$ cat src/rtl/flappy_game_ctrl.sv
// Flappy Bird game sequencer: step-rate divider, bird physics, collision and scoring
// against the pipe scroller's green array, and the red bird overlay.
module flappy_game_ctrl #(
   parameter int unsigned TICK_DIV  = 8,
   parameter int unsigned START_ROW = 7,
   parameter int unsigned BIRD_COL  = 4
) (
   input  logic              clk,
   input  logic              RST,
   input  logic              flap,
   input  logic [15:0][15:0] GrnPixels,
   output logic              pipe_rst,
   output logic              pipe_step,
   output logic [15:0][15:0] RedPixels,
   output logic [3:0]        bird_row,
   output logic [7:0]        score,
   output logic              playing,
   output logic              game_over
);

   // state   | meaning
   // S_IDLE  | waiting for a start press, pipe scroller held in reset
   // S_PLAY  | counting cycles towards the next game step
   // S_STEP  | one cycle: pipes shift, bird moves or hits the ground
   // S_CHECK | one cycle: collision and scoring against the shifted pipes
   // S_OVER  | pipe image frozen until a press returns to idle
   typedef enum logic [2:0] {S_IDLE, S_PLAY, S_STEP, S_CHECK, S_OVER} state_t;

   localparam logic [3:0]  START_ROW_L = 4'(START_ROW);
   localparam logic [3:0]  BIRD_COL_L  = 4'(BIRD_COL);
   localparam logic [15:0] TICK_LAST   = 16'(TICK_DIV - 1);

   state_t            state_q, state_d;
   logic [15:0]       tick_q, tick_d;
   logic              flap_dly_q, flap_dly_d;
   logic              flap_req_q, flap_req_d;
   logic [3:0]        bird_row_q, bird_row_d;
   logic [7:0]        score_q, score_d;
   logic              pipe_rst_q, pipe_rst_d;
   logic              pipe_step_q, pipe_step_d;
   logic              playing_q, playing_d;
   logic              game_over_q, game_over_d;
   logic [15:0][15:0] red_q, red_d;

   logic              flap_rise;
   logic [15:0]       grn_col;

   function automatic logic [15:0][15:0] bird_mask(input logic [3:0] row);
      logic [15:0][15:0] m;
      m = '0;
      m[row][BIRD_COL_L] = 1'b1;
      return m;
   endfunction

   always_comb begin
      for (int r = 0; r < 16; r++) begin
         grn_col[r] = GrnPixels[r][BIRD_COL_L];
      end
   end

   always_comb begin
      state_d    = state_q;
      tick_d     = tick_q;
      flap_dly_d = flap;
      flap_req_d = flap_req_q;
      bird_row_d = bird_row_q;
      score_d    = score_q;
      flap_rise  = flap & ~flap_dly_q;

      case (state_q)
         S_IDLE: begin
            tick_d = '0;
            if (flap_rise) begin
               state_d    = S_PLAY;
               score_d    = '0;
               flap_req_d = 1'b0;
            end
         end
         S_PLAY: begin
            if (flap_rise) flap_req_d = 1'b1;
            if (tick_q == TICK_LAST) begin
               tick_d  = '0;
               state_d = S_STEP;
            end else begin
               tick_d = tick_q + 16'd1;
            end
         end
         S_STEP: begin
            tick_d     = tick_q + 16'd1;
            flap_req_d = flap_rise;
            if (flap_req_q) begin
               bird_row_d = (bird_row_q == 4'd0) ? 4'd0 : bird_row_q - 4'd1;
               state_d    = S_CHECK;
            end else if (bird_row_q == 4'd15) begin
               state_d = S_OVER;
            end else begin
               bird_row_d = bird_row_q + 4'd1;
               state_d    = S_CHECK;
            end
         end
         S_CHECK: begin
            if (flap_rise) flap_req_d = 1'b1;
            if (grn_col[bird_row_q]) begin
               state_d = S_OVER;
            end else begin
               if ((|grn_col) && (score_q != 8'hFF)) score_d = score_q + 8'd1;
               // CHECK is part of the step period, so TICK_DIV=2 goes straight back to STEP
               if (tick_q == TICK_LAST) begin
                  tick_d  = '0;
                  state_d = S_STEP;
               end else begin
                  tick_d  = tick_q + 16'd1;
                  state_d = S_PLAY;
               end
            end
         end
         S_OVER: begin
            tick_d = '0;
            if (flap_rise) begin
               state_d    = S_IDLE;
               bird_row_d = START_ROW_L;
               flap_req_d = 1'b0;
            end
         end
         default: begin
            state_d = S_IDLE;
            tick_d  = '0;
         end
      endcase

      // A ground hit in STEP issues no shift, so the pipe image freezes as it was
      pipe_step_d = (state_d == S_STEP) && (flap_req_d || (bird_row_d != 4'd15));
      pipe_rst_d  = (state_d == S_IDLE);
      playing_d   = (state_d == S_PLAY) || (state_d == S_STEP) || (state_d == S_CHECK);
      game_over_d = (state_d == S_OVER);
      red_d       = bird_mask(bird_row_d);
   end

   always_ff @(posedge clk) begin
      if (RST) begin
         state_q     <= S_IDLE;
         tick_q      <= '0;
         flap_dly_q  <= 1'b0;
         flap_req_q  <= 1'b0;
         bird_row_q  <= START_ROW_L;
         score_q     <= '0;
         pipe_rst_q  <= 1'b1;
         pipe_step_q <= 1'b0;
         playing_q   <= 1'b0;
         game_over_q <= 1'b0;
         red_q       <= bird_mask(START_ROW_L);
      end else begin
         state_q     <= state_d;
         tick_q      <= tick_d;
         flap_dly_q  <= flap_dly_d;
         flap_req_q  <= flap_req_d;
         bird_row_q  <= bird_row_d;
         score_q     <= score_d;
         pipe_rst_q  <= pipe_rst_d;
         pipe_step_q <= pipe_step_d;
         playing_q   <= playing_d;
         game_over_q <= game_over_d;
         red_q       <= red_d;
      end
   end

   assign pipe_rst  = pipe_rst_q;
   assign pipe_step = pipe_step_q;
   assign RedPixels = red_q;
   assign bird_row  = bird_row_q;
   assign score     = score_q;
   assign playing   = playing_q;
   assign game_over = game_over_q;

endmodule
$ cat config.mk
export PLATFORM = ihp-sg13g2
export DESIGN_NAME = flappy_game_ctrl
export DESIGN_NICKNAME = d
export VERILOG_FILES = /design/src/rtl/flappy_game_ctrl.sv
export SDC_FILE = /design/constraint.sdc
export NUM_CORES = 1
export LEC_CHECK = 0
export BUFFER_PORTS_ARGS = -buffer_cell sg13g2_buf_2
export CAP_MARGIN = 20
export CORE_AREA = 18 18 165 168
export DETAILED_ROUTE_END_ITERATION = 12
export DIE_AREA = 0 0 183 186
export GPL_TIMING_DRIVEN = 0
export PLACE_DENSITY = 0.75
export SLEW_MARGIN = 20
export SYNTH_ARGS = -nofsm -noshare
export SYNTH_HDL_FRONTEND = slang
export SYNTH_SLANG_ARGS = --single-unit
$ cat constraint.sdc
create_clock -name clk -period 2.6 [get_ports clk]
set_clock_uncertainty 0.15 [all_clocks]
set_input_delay 0.26 -clock clk [delete_from_list [all_inputs] [get_ports clk]]
set_output_delay 0.26 -clock clk [all_outputs]
set_load 0.1 [all_outputs]
==> summary.md, run 1 <==
| Metric | Value |
|---|---|
| Synth Cell Area | `approximately 6800 um2` |
| Detailed Route Iter0 Violations | `roughly 170` |
| Outcome | `complete, no violations` |
| FP Rows | `39` |
| DRC | `0` |
| VDD IR max | `approximately 3600 uV` |
| Worst path bufs/invs | `4` |
| CTS tree | `done` |
| CP Cell Sequence | `buf_16, buf_1, mux4_1, mux4_1, nand2b_1, buf_2, buf_1, nand4_1, xor2_1, nor2_1` |
| Setup-failing EPs final | `0` |
| Worst hold slack | `about 0.11 ns` |
| Via count | `3531` |
| Post-layout nets | `approximately 1200` |
| Period minus WS final | `2.21 ns` |
| Final hold violations | `0` |
| First-pass GRT wire length | `between 20000 and 30000 um` |
| Commonest cells after routing, fill and taps aside | `buf_1, tielo, dfrbpq_1, tiehi, buf_2` |
| Leak | `between 700 and 800 nW` |
| Place WS | `0.439 ns` |
| Routed wl Metal3 | `around 9000 um` |
| Hold Crit Class | `input pin to flop` |
| Register area share after synthesis | `0.376` |
| Max-fanout violation count | `0` |
| Tap cells | `0` |
| Synth Instances | `538` |
| Reg clk slew, reported paths | `approximately 0.03 ns` |
| Vias in the first global route | `about 3700` |
| Initial antenna violation count | `0` |
| Core area | `around 22000 um2` |
| Diode count | `0` |
| IO Port Bufs | `50` |
| Die H | `about 190 um` |
| Vias per cell | `a little under 4` |
| Simple-gate share of the synthesized area | `0.213` |
| CP max-delay cell | `mux4_1` |
| Max FO, Critical Path | `8` |
| Post-DP HPWL | `15900 um` |
| CP max stage delay | `between 0.3 and 0.4 ns` |
| Placer's final routability congestion estimate | `0.650` |
| Die X | `183 um` |
| Final slew viol count | `0` |
| CP Capture Type | `flop` |
| Root Buffer | `buf_8` |
| Max H-tree Level | `3` |
| XOR/XNOR share of the synthesized area | `0.0278` |
| Rel. slew slack | `0.868` |
| Metal2 wire length | `between 8000 and 9000 um` |
| Synth Area per Inst | `around 13 um2` |
| Max Fclk | `453 MHz` |
| Fill cell count | `1336` |
| Max-cap violations | `0` |
| Worst-margin pin slew | `0.330 ns` |
| Post-CTS Setup Inserts | `0` |
| GRT Util Overall | `0.0698` |
| Setup TNS | `0 ns` |
| Die area | `around 34000 um2` |
| Post-CTS Resized | `0` |
| Family with the most delay on the worst path | `buffers and inverters` |
| Largest family of logic cells by synthesized area | `buffers and inverters` |
| Clk sinks | `52` |
| Compound-cell area share of the yosys netlist | `0.0680` |
| I/O pin count | `531` |
| Share of layout cells above drive strength 1 | `0.0822` |
| CP arrival | `between 2 and 2.5 ns` |
| Storage cell area | `approximately 2500 um2` |
| Multi-input logic area | `2290 um2` |
| Hold-fix buffers, CTS | `0` |
| Crit Path Category | `flop to flop` |
| Yosys warns | `1` |
| PwrDens | `247 nW/um2` |
| Fin crit share | `0.849` |
| CTS Buf Count | `9` |
| #FFs+latches synth | `52` |
| First-pass iteration count of the detailed router | `4` |
| Required time of the critical path | `2.51 ns` |
| Most common cell after layout, fill and taps aside | `buf_1` |
| WL Metal4 | `192 um` |
| Max Root-Sink Buffers | `2` |
| Mux cell area share after synthesis | `0.0281` |
| Drt total wl | `between 15000 and 20000 um` |
| Clock latency on the worst-skew pair | `between 0.15 and 0.2 ns` |
| Post-DRT Antenna Nets | `0` |
| Routed len/inst | `roughly 20 um` |
| RSZ-0062 raised after global routing | `false` |
| Syn-to-layout area delta | `42.2%` |
| Pin count of the biggest net entering global routing | `9` |
| Netlist cell types | `38` |
| Post-route worst setup slack | `between 0.3 and 0.4 ns` |
| Initial core utilization | `0.314` |
| Crit start category | `flop` |
| Gr ovfl total | `0` |
## path summary, 6_finish.rpt
kind                    start         end  slack [ns]  cells past startpoint
hold reg to reg      score[7]    score[7]        0.16                      2
setup / recovery  bird_row[0]   tick_q[5]        0.39                     10
hold / removal           flap  flap_dly_q        0.11                      2
setup reg to reg  bird_row[0]   tick_q[5]        0.39                     10
## sequential cells by signal, summed over array words and instances, names as in the netlist
name / flops
pipe_step: 1
RedPixels: 16
game_over: 1
flap_dly_q: 1
state_q: 2
score: 8
playing: 1
tick_q: 16
flap_req_q: 1
pipe_rst: 1
bird_row: 4
## per-stage QoR
step | instance area, um2 | util | cells | total power (W)
3_5_place_dp | 9400 | 0.436 | 887 | 0.00190
2_1_floorplan | 8880 | - | 828 | 0.00188
5_1_grt | 9640 | 0.446 | 900 | 0.00246
6_report | 9640 | 0.446 | 900 | 0.00238
3_3_place_gp | 9340 | 0.433 | 878 | 0.00190
4_1_cts | 9640 | 0.446 | 900 | 0.00236
## cell usage after synthesis
master	instances	area share
nor2b_2	1	0.0019
nor2_1	41	0.044
or3_2	1	0.0021
and4_1	3	0.0064
nor4_1	11	0.018
inv_1	10	0.0080
or3_1	1	0.0019
buf_2	1	0.0013
or2_2	2	0.0032
tiehi	1	0.0011
and3_1	4	0.0075
inv_2	1	0.0011
o21ai_1	23	0.031
buf_16	1	0.0067
nand3b_1	3	0.0056
nand3_1	10	0.013
a22oi_1	4	0.0064
xor2_1	6	0.013
mux4_1	5	0.028
nand4_1	6	0.0096
a21o_1	2	0.0037
nor4_2	1	0.0032
dfrbpq_1	52	0.38
a21oi_1	17	0.023
nor2b_1	6	0.0080
nor2_2	2	0.0032
and2_1	10	0.013
or2_1	2	0.0027
or4_1	3	0.0064
nand2b_1	6	0.0080
nand2_1	27	0.029
buf_1	242	0.26
nor3_1	18	0.024
xnor2_1	7	0.015
buf_4	4	0.0086
nand2b_2	1	0.0021
a221oi_1	2	0.0043
tielo	1	0.0011
## worst register-to-register path, stage delays in order, from the launching register on
cell      delay, ns
dfrbpq_1       0.23
buf_16         0.10
buf_1          0.27
mux4_1         0.32
mux4_1         0.31
nand2b_1       0.10
buf_2          0.10
buf_1          0.17
nand4_1        0.17
xor2_1         0.13
nor2_1         0.05
## power breakdown
part | switching [W] | internal (W)
logic | 0.000763 | 0.0000814
clock network | 0.000194 | 0.000259
registers | 0.00000421 | 0.00108
total | 0.000961 | 0.00142
## final cells by class
type	instances	share of cell area
buffer	248	0.194
clock buffer	9	0.0220
clock inverter	4	0.00226
inverter	11	0.00640
multi-input combinational	225	0.237
sequential	52	0.264
tie	292	0.220
timing repair buffer	59	0.0539
## logic make-up after synthesis
family / after synthesis
compound gates: 48
mux: 5
other cells: 2
simple gates: 159
flops: 52
xor+xnor: 13
buf+inv: 259
## routing by layer
layer / track usage / share of wire
Metal2: 0.159 / 0.49
Metal4: 0 / 0.011
Metal5: 0 / 0
Metal3: 0.124 / 0.50
(Power assumes the default switching activity.)
==> run 2: changes to the inputs <==
ABC_AREA = 1   (was not set)
CORE_AREA = not set   (was 18 18 165 168)
CORE_UTILIZATION = 32   (was not set)
DIE_AREA = not set   (was 0 0 183 186)
PLACE_DENSITY = 0.78   (was 0.75)
clock period = 1.9 ns   (was 2.6 ns; I/O delays follow)
==> summary.md, run 2 <==
| Metric | Value |
|---|---|
| Outcome | `complete, no violations (unchanged)` |
| Clk sinks | `52 (unchanged)` |
| Pin count of the biggest net entering global routing | `9 (unchanged)` |
| Clock latency on the worst-skew pair | `0.17 ns (was 0.18 ns)` |
| Die H | `182 um (was 186 um)` |
| Reg clk slew, reported paths | `0.03 ns (about the same)` |
| Comb pwr share | `0.356 (was 0.354)` |
| Placer's final routability congestion estimate | `0.594 (was 0.650)` |
| Netlist cell types | `27 (was 38)` |
| Internal power | `0.00195 W (was 0.00142 W)` |
| I/O pin count | `531 (unchanged)` |
| PwrDens | `336 nW/um2 (was 247 nW/um2)` |
| Setup-failing EPs final | `0 (unchanged)` |
| CP Capture Type | `flop (unchanged)` |
| Synth Area per Inst | `11.3 um2 (was 12.6 um2)` |
| Hold-fix buffers, CTS | `0 (unchanged)` |
| Tap cells | `0 (unchanged)` |
| RSZ-0062 raised after global routing | `false (unchanged)` |
| CP arrival | `1.62 ns (was 2.11 ns)` |
| Drt total wl | `17400 um (was 18000 um)` |
| Metal2 wire length | `9480 um (was 8860 um)` |
| Final Non-Filler Cells | `971 (was 900)` |
| IO Port Bufs | `49 (was 50)` |
| DRC | `0 (unchanged)` |
| Max-fanout violation count | `0 (unchanged)` |
| Post-DRT Antenna Nets | `0 (unchanged)` |
| Yosys top cell by area | `dfrbpq_1 (unchanged)` |
| Synth Instances | `611 (was 538)` |
| Crit start category | `flop (unchanged)` |
| Fin crit share | `0.909 (was 0.849)` |
| Rel. slew slack | `0.878 (was 0.868)` |
| CTS Buf Count | `9 (unchanged)` |
| WL Metal4 | `125 um (was 192 um)` |
| Syn-to-layout area delta | `41.4% (was 42.2%)` |
| Gr ovfl total | `0 (unchanged)` |
| Area after DPL | `9490 um2 (was 9400 um2)` |
| Max Fclk | `579 MHz (was 453 MHz)` |
| Most common cell after layout, fill and taps aside | `buf_1 (unchanged)` |
| Diode count | `0 (unchanged)` |
| Vias per cell | `3.73 (was 3.92)` |
| GRT Util Overall | `0.0684 (was 0.0698)` |
| Commonest cells after routing, fill and taps aside | `buf_1, tielo, nor2_1, dfrbpq_1, tiehi (was buf_1, tielo, dfrbpq_1, tiehi, buf_2)` |
| Synth Cell Area | `6890 um2 (was 6780 um2)` |
| Period minus WS final | `1.73 ns (was 2.21 ns)` |
| First-pass GRT wire length | `25700 um (was 26400 um)` |
| #FFs+latches synth | `52 (unchanged)` |
| Area fraction of the dominant cell type after synthesis | `0.369 (was 0.376)` |
| Place WS | `0.00426 ns (was 0.439 ns)` |
| Share of layout cells above drive strength 1 | `0.0844 (was 0.0822)` |
| Max H-tree Level | `3 (unchanged)` |
| Die X | `182 um (was 183 um)` |
| Switching Power | `0.00132 W (was 0.000961 W)` |
| First-pass iteration count of the detailed router | `4 (unchanged)` |
| Post-route worst setup slack | `0.172 ns (was 0.391 ns)` |
| Final hold violations | `0 (unchanged)` |
| Top-count cell post-synth | `buf_1 (unchanged)` |
| Setup TNS | `0 ns (unchanged)` |
| Synth Flop Type | `dfrbpq_1 (unchanged)` |
| Max-cap violations | `0 (unchanged)` |
| Root Buffer | `buf_8 (unchanged)` |
| Post-layout nets | `1228 (was 1157)` |
| Initial antenna violation count | `0 (unchanged)` |
| Routed wl Metal3 | `7820 um (was 8950 um)` |
| Post-DP HPWL | `15300 um (was 15900 um)` |
| Routed len/inst | `18.0 um (was 20.0 um)` |
| Register area share after synthesis | `0.369 (was 0.376)` |
| Worst hold slack | `0.0404 ns (was 0.106 ns)` |
| Hold Crit Class | `input pin to flop (unchanged)` |
| Leak | `729 nW (was 782 nW)` |
| Die area | `33000 um2 (was 34000 um2)` |
| Design area | `9750 um2 (was 9640 um2)` |
| Crit Path Category | `flop to flop (unchanged)` |
| Detailed Route Iter0 Violations | `126 (was 169)` |
| Switch share | `0.405 (was 0.403)` |
| Clock Power Share | `0.190 (about the same)` |
| Max Root-Sink Buffers | `2 (unchanged)` |
| VDD IR max | `3550 uV (was 3570 uV)` |
| Top cells by count, synth | `buf_1, nor2_1, dfrbpq_1 (was buf_1, dfrbpq_1, nor2_1)` |
| FP Rows | `38 (was 39)` |
| Final slew viol count | `0 (unchanged)` |
| Area contributors post-synth | `dfrbpq_1, buf_1, nor2_1, nand2_1, nand3_1 (was dfrbpq_1, buf_1, nor2_1, o21ai_1, nand2_1)` |
| Worst-margin pin slew | `0.307 ns (was 0.330 ns)` |
| Max FO, Critical Path | `8 (unchanged)` |
| Initial core utilization | `0.328 (was 0.314)` |
| Yosys warns | `1 (unchanged)` |
| CTS tree | `done (unchanged)` |
| Required time of the critical path | `1.80 ns (was 2.51 ns)` |
| Sequential share of power | `0.454 (was 0.455)` |
| Placed cell count | `957 (was 887)` |
| Vias in the first global route | `3635 (was 3673)` |
| Core area | `21000 um2 (was 21600 um2)` |
| Via count | `3619 (was 3531)` |
run 2: cell count changes after synthesis, moves of 6 or more:
| cell | delta |
|---|---|
| nand3_1 | +25 |
| o21ai_1 | -15 |
| and2_1 | -10 |
| nor2_1 | +31 |
| inv_1 | +37 |
| xnor2_1 | -6 |
| a21oi_1 | +8 |
| nand2_1 | +23 |
| nor2b_1 | +11 |
| xor2_1 | -6 |
| nand2_2 | +6 |
run 2: routing by layer:
layer,part of all wire,track usage
Metal5,0,0
Metal2,0.54,0.172
Metal3,0.45,0.109
Metal4,0.0072,0
run 2: area by class of cell:
cell class | count | area (um2)
flip-flops and latches | 52 | 2550
repair buffers | 57 | 512
inverters | 48 | 263
clock buffers | 9 | 212
plain buffers | 247 | 1830
fillers | 1347 | 11300
clock inverters | 4 | 21.8
multi-input cells | 262 | 2240
tie cells | 292 | 2120
run 2: cell families (layout without fill, tap and decap cells):
family          after synthesis  count (layout)  synth area share
buf+inv                     295             365             0.304
simple gates                225             225             0.274
flops                        52              52             0.369
compound gates               36              36            0.0487
other cells                   2             292           0.00211
xor+xnor                      1               1           0.00211
run 2: path summary, 6_finish.rpt:
path,depth (start not counted),to,slack (ns),start
hold / removal,3,flap_dly_q,0.04,flap
setup / recovery,14,tick_q[14],0.17,bird_row[0]
setup reg to reg,14,tick_q[14],0.17,bird_row[0]
hold reg to reg,2,tick_q[2],0.14,tick_q[2]
run 2: metrics by stage:
stage / util / power [W]
after global placement: 0.449 / 0.00262
after global routing: 0.464 / 0.00338
after floorplan: - / 0.00259
after CTS: 0.463 / 0.00325
after detailed placement: 0.452 / 0.00262
final: 0.464 / 0.00327
run 2: critical path, stage by stage (launching register included):
cell,delay (ns)
dfrbpq_1,0.21
buf_8,0.09
buf_4,0.11
nand2_2,0.09
nor2b_1,0.08
nor2_1,0.05
nand3_1,0.05
nand3_1,0.09
nand2_1,0.09
nand2_2,0.07
buf_2,0.10
buf_1,0.16
nand2_1,0.08
nand3b_1,0.09
a21oi_1,0.08
run 2: power by group through the flow:
stage | logic [W] | clock network, W | registers [W]
2_1_floorplan | 0.00106 | 0 | 0.00152
3_3_place_gp | 0.00112 | 0 | 0.00150
3_5_place_dp | 0.00112 | 0 | 0.00150
4_1_cts | 0.00112 | 0.000642 | 0.00149
5_1_grt | 0.00120 | 0.000688 | 0.00149
6_report | 0.00117 | 0.000621 | 0.00149
run 2: timing repair:
action                     4_1_cts  5_1_grt
setup buffers                    0        1
setup endpoints to repair        1       12
resized for setup                1        3
pin swaps                        0        0
==> run 3: changes to the inputs <==
RECOVER_POWER = 25   (was not set)
==> summary.md, run 3 (synthesized netlist as in run 2, its figures left out) <==
| Metric | Value |
|---|---|
| Max Root-Sink Buffers | `2 (unchanged)` |
| Reg-to-Reg End | `tick_q[14] (unchanged)` |
| Reg clk slew, reported paths | `0.03 ns (about the same)` |
| Core area | `21000 um2 (unchanged)` |
| Max-fanout violation count | `0 (unchanged)` |
| Crit Path Category | `flop to flop (unchanged)` |
| Hold-fix buffers, CTS | `0 (unchanged)` |
| Hold EP | `flap_dly_q (unchanged)` |
| Final Non-Filler Cells | `971 (unchanged)` |
| Area after DPL | `9490 um2 (unchanged)` |
| Fin crit share | `0.908 (was 0.909)` |
| Outcome | `complete, no violations (unchanged)` |
| Total Power | `0.00327 W (about the same)` |
| Vias in the first global route | `3635 (unchanged)` |
| FP Rows | `38 (unchanged)` |
| Diode count | `0 (unchanged)` |
| Min-delay src | `flap (unchanged)` |
| Hold Crit Class | `input pin to flop (unchanged)` |
| Fill cell count | `1352 (was 1347)` |
| Most common cell after layout, fill and taps aside | `buf_1 (unchanged)` |
| Die area | `33000 um2 (unchanged)` |
| Worst reg2reg startpoint | `bird_row[0] (unchanged)` |
| PwrDens | `337 nW/um2 (was 336 nW/um2)` |
| Max H-tree Level | `3 (unchanged)` |
| First-pass iteration count of the detailed router | `5 (was 4)` |
| I/O pin count | `531 (unchanged)` |
| Share of layout cells above drive strength 1 | `0.0649 (was 0.0844)` |
| Routed len/inst | `17.9 um (was 18.0 um)` |
| Root Buffer | `buf_8 (unchanged)` |
| Placed cell count | `957 (unchanged)` |
| Max-cap violations | `0 (unchanged)` |
| CTS tree | `done (unchanged)` |
| Initial core utilization | `0.328 (unchanged)` |
| First-pass GRT wire length | `25700 um (unchanged)` |
| Setup TNS | `0 ns (unchanged)` |
| Clock latency on the worst-skew pair | `0.17 ns (about the same)` |
| Vias per cell | `3.73 (about the same)` |
| Metal2 wire length | `9450 um (was 9480 um)` |
| Post-layout nets | `1228 (unchanged)` |
| Placer's final routability congestion estimate | `0.594 (unchanged)` |
| VDD IR max | `3350 uV (was 3550 uV)` |
| Gr ovfl total | `0 (unchanged)` |
| Worst-margin pin slew | `0.451 ns (was 0.307 ns)` |
| DRC | `0 (unchanged)` |
| Final hold violations | `0 (unchanged)` |
| Commonest cells after routing, fill and taps aside | `buf_1, tielo, nor2_1, dfrbpq_1, tiehi (unchanged)` |
| CP arrival | `1.62 ns (about the same)` |
| Die H | `182 um (unchanged)` |
| Crit start category | `flop (unchanged)` |
| CP Capture Type | `flop (unchanged)` |
| Required time of the critical path | `1.80 ns (about the same)` |
| Drt total wl | `17400 um (about the same)` |
| WL Metal4 | `127 um (was 125 um)` |
| Post-DRT Antenna Nets | `0 (unchanged)` |
| IO Port Bufs | `49 (unchanged)` |
| Routed wl Metal3 | `7780 um (was 7820 um)` |
| Detailed Route Iter0 Violations | `127 (was 126)` |
| Initial antenna violation count | `0 (unchanged)` |
| Pin count of the biggest net entering global routing | `9 (unchanged)` |
| Max FO, Critical Path | `8 (unchanged)` |
| Period minus WS final | `1.73 ns (about the same)` |
| Clk sinks | `52 (unchanged)` |
| GRT Util Overall | `0.0684 (unchanged)` |
| Leak | `729 nW (about the same)` |
| R2R depth | `14 (unchanged)` |
| Post-DP HPWL | `15300 um (unchanged)` |
| Final slew viol count | `0 (unchanged)` |
| Rel. slew slack | `0.820 (was 0.878)` |
| RSZ-0062 raised after global routing | `false (unchanged)` |
| CTS Buf Count | `9 (unchanged)` |
| Uppermost layer routed | `Metal5 (was Metal4)` |
| Via count | `3621 (was 3619)` |
| Max Fclk | `579 MHz (about the same)` |
| Syn-to-layout area delta | `40.9% (was 41.4%)` |
| Die X | `182 um (unchanged)` |
| R2r setup slk | `0.17 ns (about the same)` |
| Hold depth | `3 (unchanged)` |
| Design area | `9720 um2 (was 9750 um2)` |
| Tap cells | `0 (unchanged)` |
| Setup-failing EPs final | `0 (unchanged)` |
| Fin util | `0.462 (was 0.464)` |
[run 3: power by group]
| group | internal [W] | switching, W | total [W] |
|---|---|---|---|
| registers | 0.00148 | 0.00000455 | 0.00149 |
| logic | 0.000110 | 0.00105 | 0.00116 |
| clock network | 0.000355 | 0.000267 | 0.000622 |
[run 3: layout make-up]
cell class | instances | area, um2 | share of cell area
repair buffers | 57 | 477 | 0.0491
clock inverters | 4 | 21.8 | 0.00224
plain buffers | 247 | 1830 | 0.189
inverters | 48 | 263 | 0.0271
tie cells | 292 | 2120 | 0.218
multi-input cells | 262 | 2240 | 0.231
clock buffers | 9 | 212 | 0.0218
flip-flops and latches | 52 | 2550 | 0.262
[run 3: worst max-delay path by stage]
stage                      from    endpoint  slack [ns]  cells after the start
floorplan              score[0]    score[0]        0.13                     13
finish              bird_row[0]  tick_q[14]        0.17                     14
global placement    bird_row[1]  tick_q[14]        0.35                     10
CTS                 bird_row[0]   tick_q[8]        0.06                     14
detailed placement  bird_row[0]   tick_q[8]       0.004                     14
global route        bird_row[0]  tick_q[14]       0.002                     14
[run 3: stage by stage]
step	worst slack [ns]	hold slack, ns
finish	0.174	0.0410
global route	0.00185	0.0426
CTS	0.0569	0.0296
detailed placement	0.00426	0.134
global placement	0.352	0.126
floorplan	0.127	0.115
[run 3: what timing repair did]
| action | 4_1_cts | 5_1_grt |
|---|---|---|
| setup buffers | 0 | 1 |
| resized for setup | 1 | 3 |
| setup endpoints to repair | 1 | 12 |
| hold endpoints to repair | 0 | 0 |
| pin swaps | 0 | 0 |
| cloned | 0 | 0 |
[run 3: routing by layer]
layer	vias up	GRT usage
Metal3	28	0.109
Metal2	1455	0.172
Metal1	2136	-
Metal5	-	0
Metal4	2	0
[run 3: critical path, stage by stage (launching register included)]
cell and delay (ns):
dfrbpq_1 0.21, buf_8 0.09, buf_4 0.11, nand2_2 0.09
nor2b_1 0.08, nor2_1 0.05, nand3_1 0.05, nand3_1 0.10
nand2_1 0.09, nand2_2 0.07, buf_2 0.10, buf_1 0.16
nand2_1 0.08, nand3b_1 0.09, a21oi_1 0.08
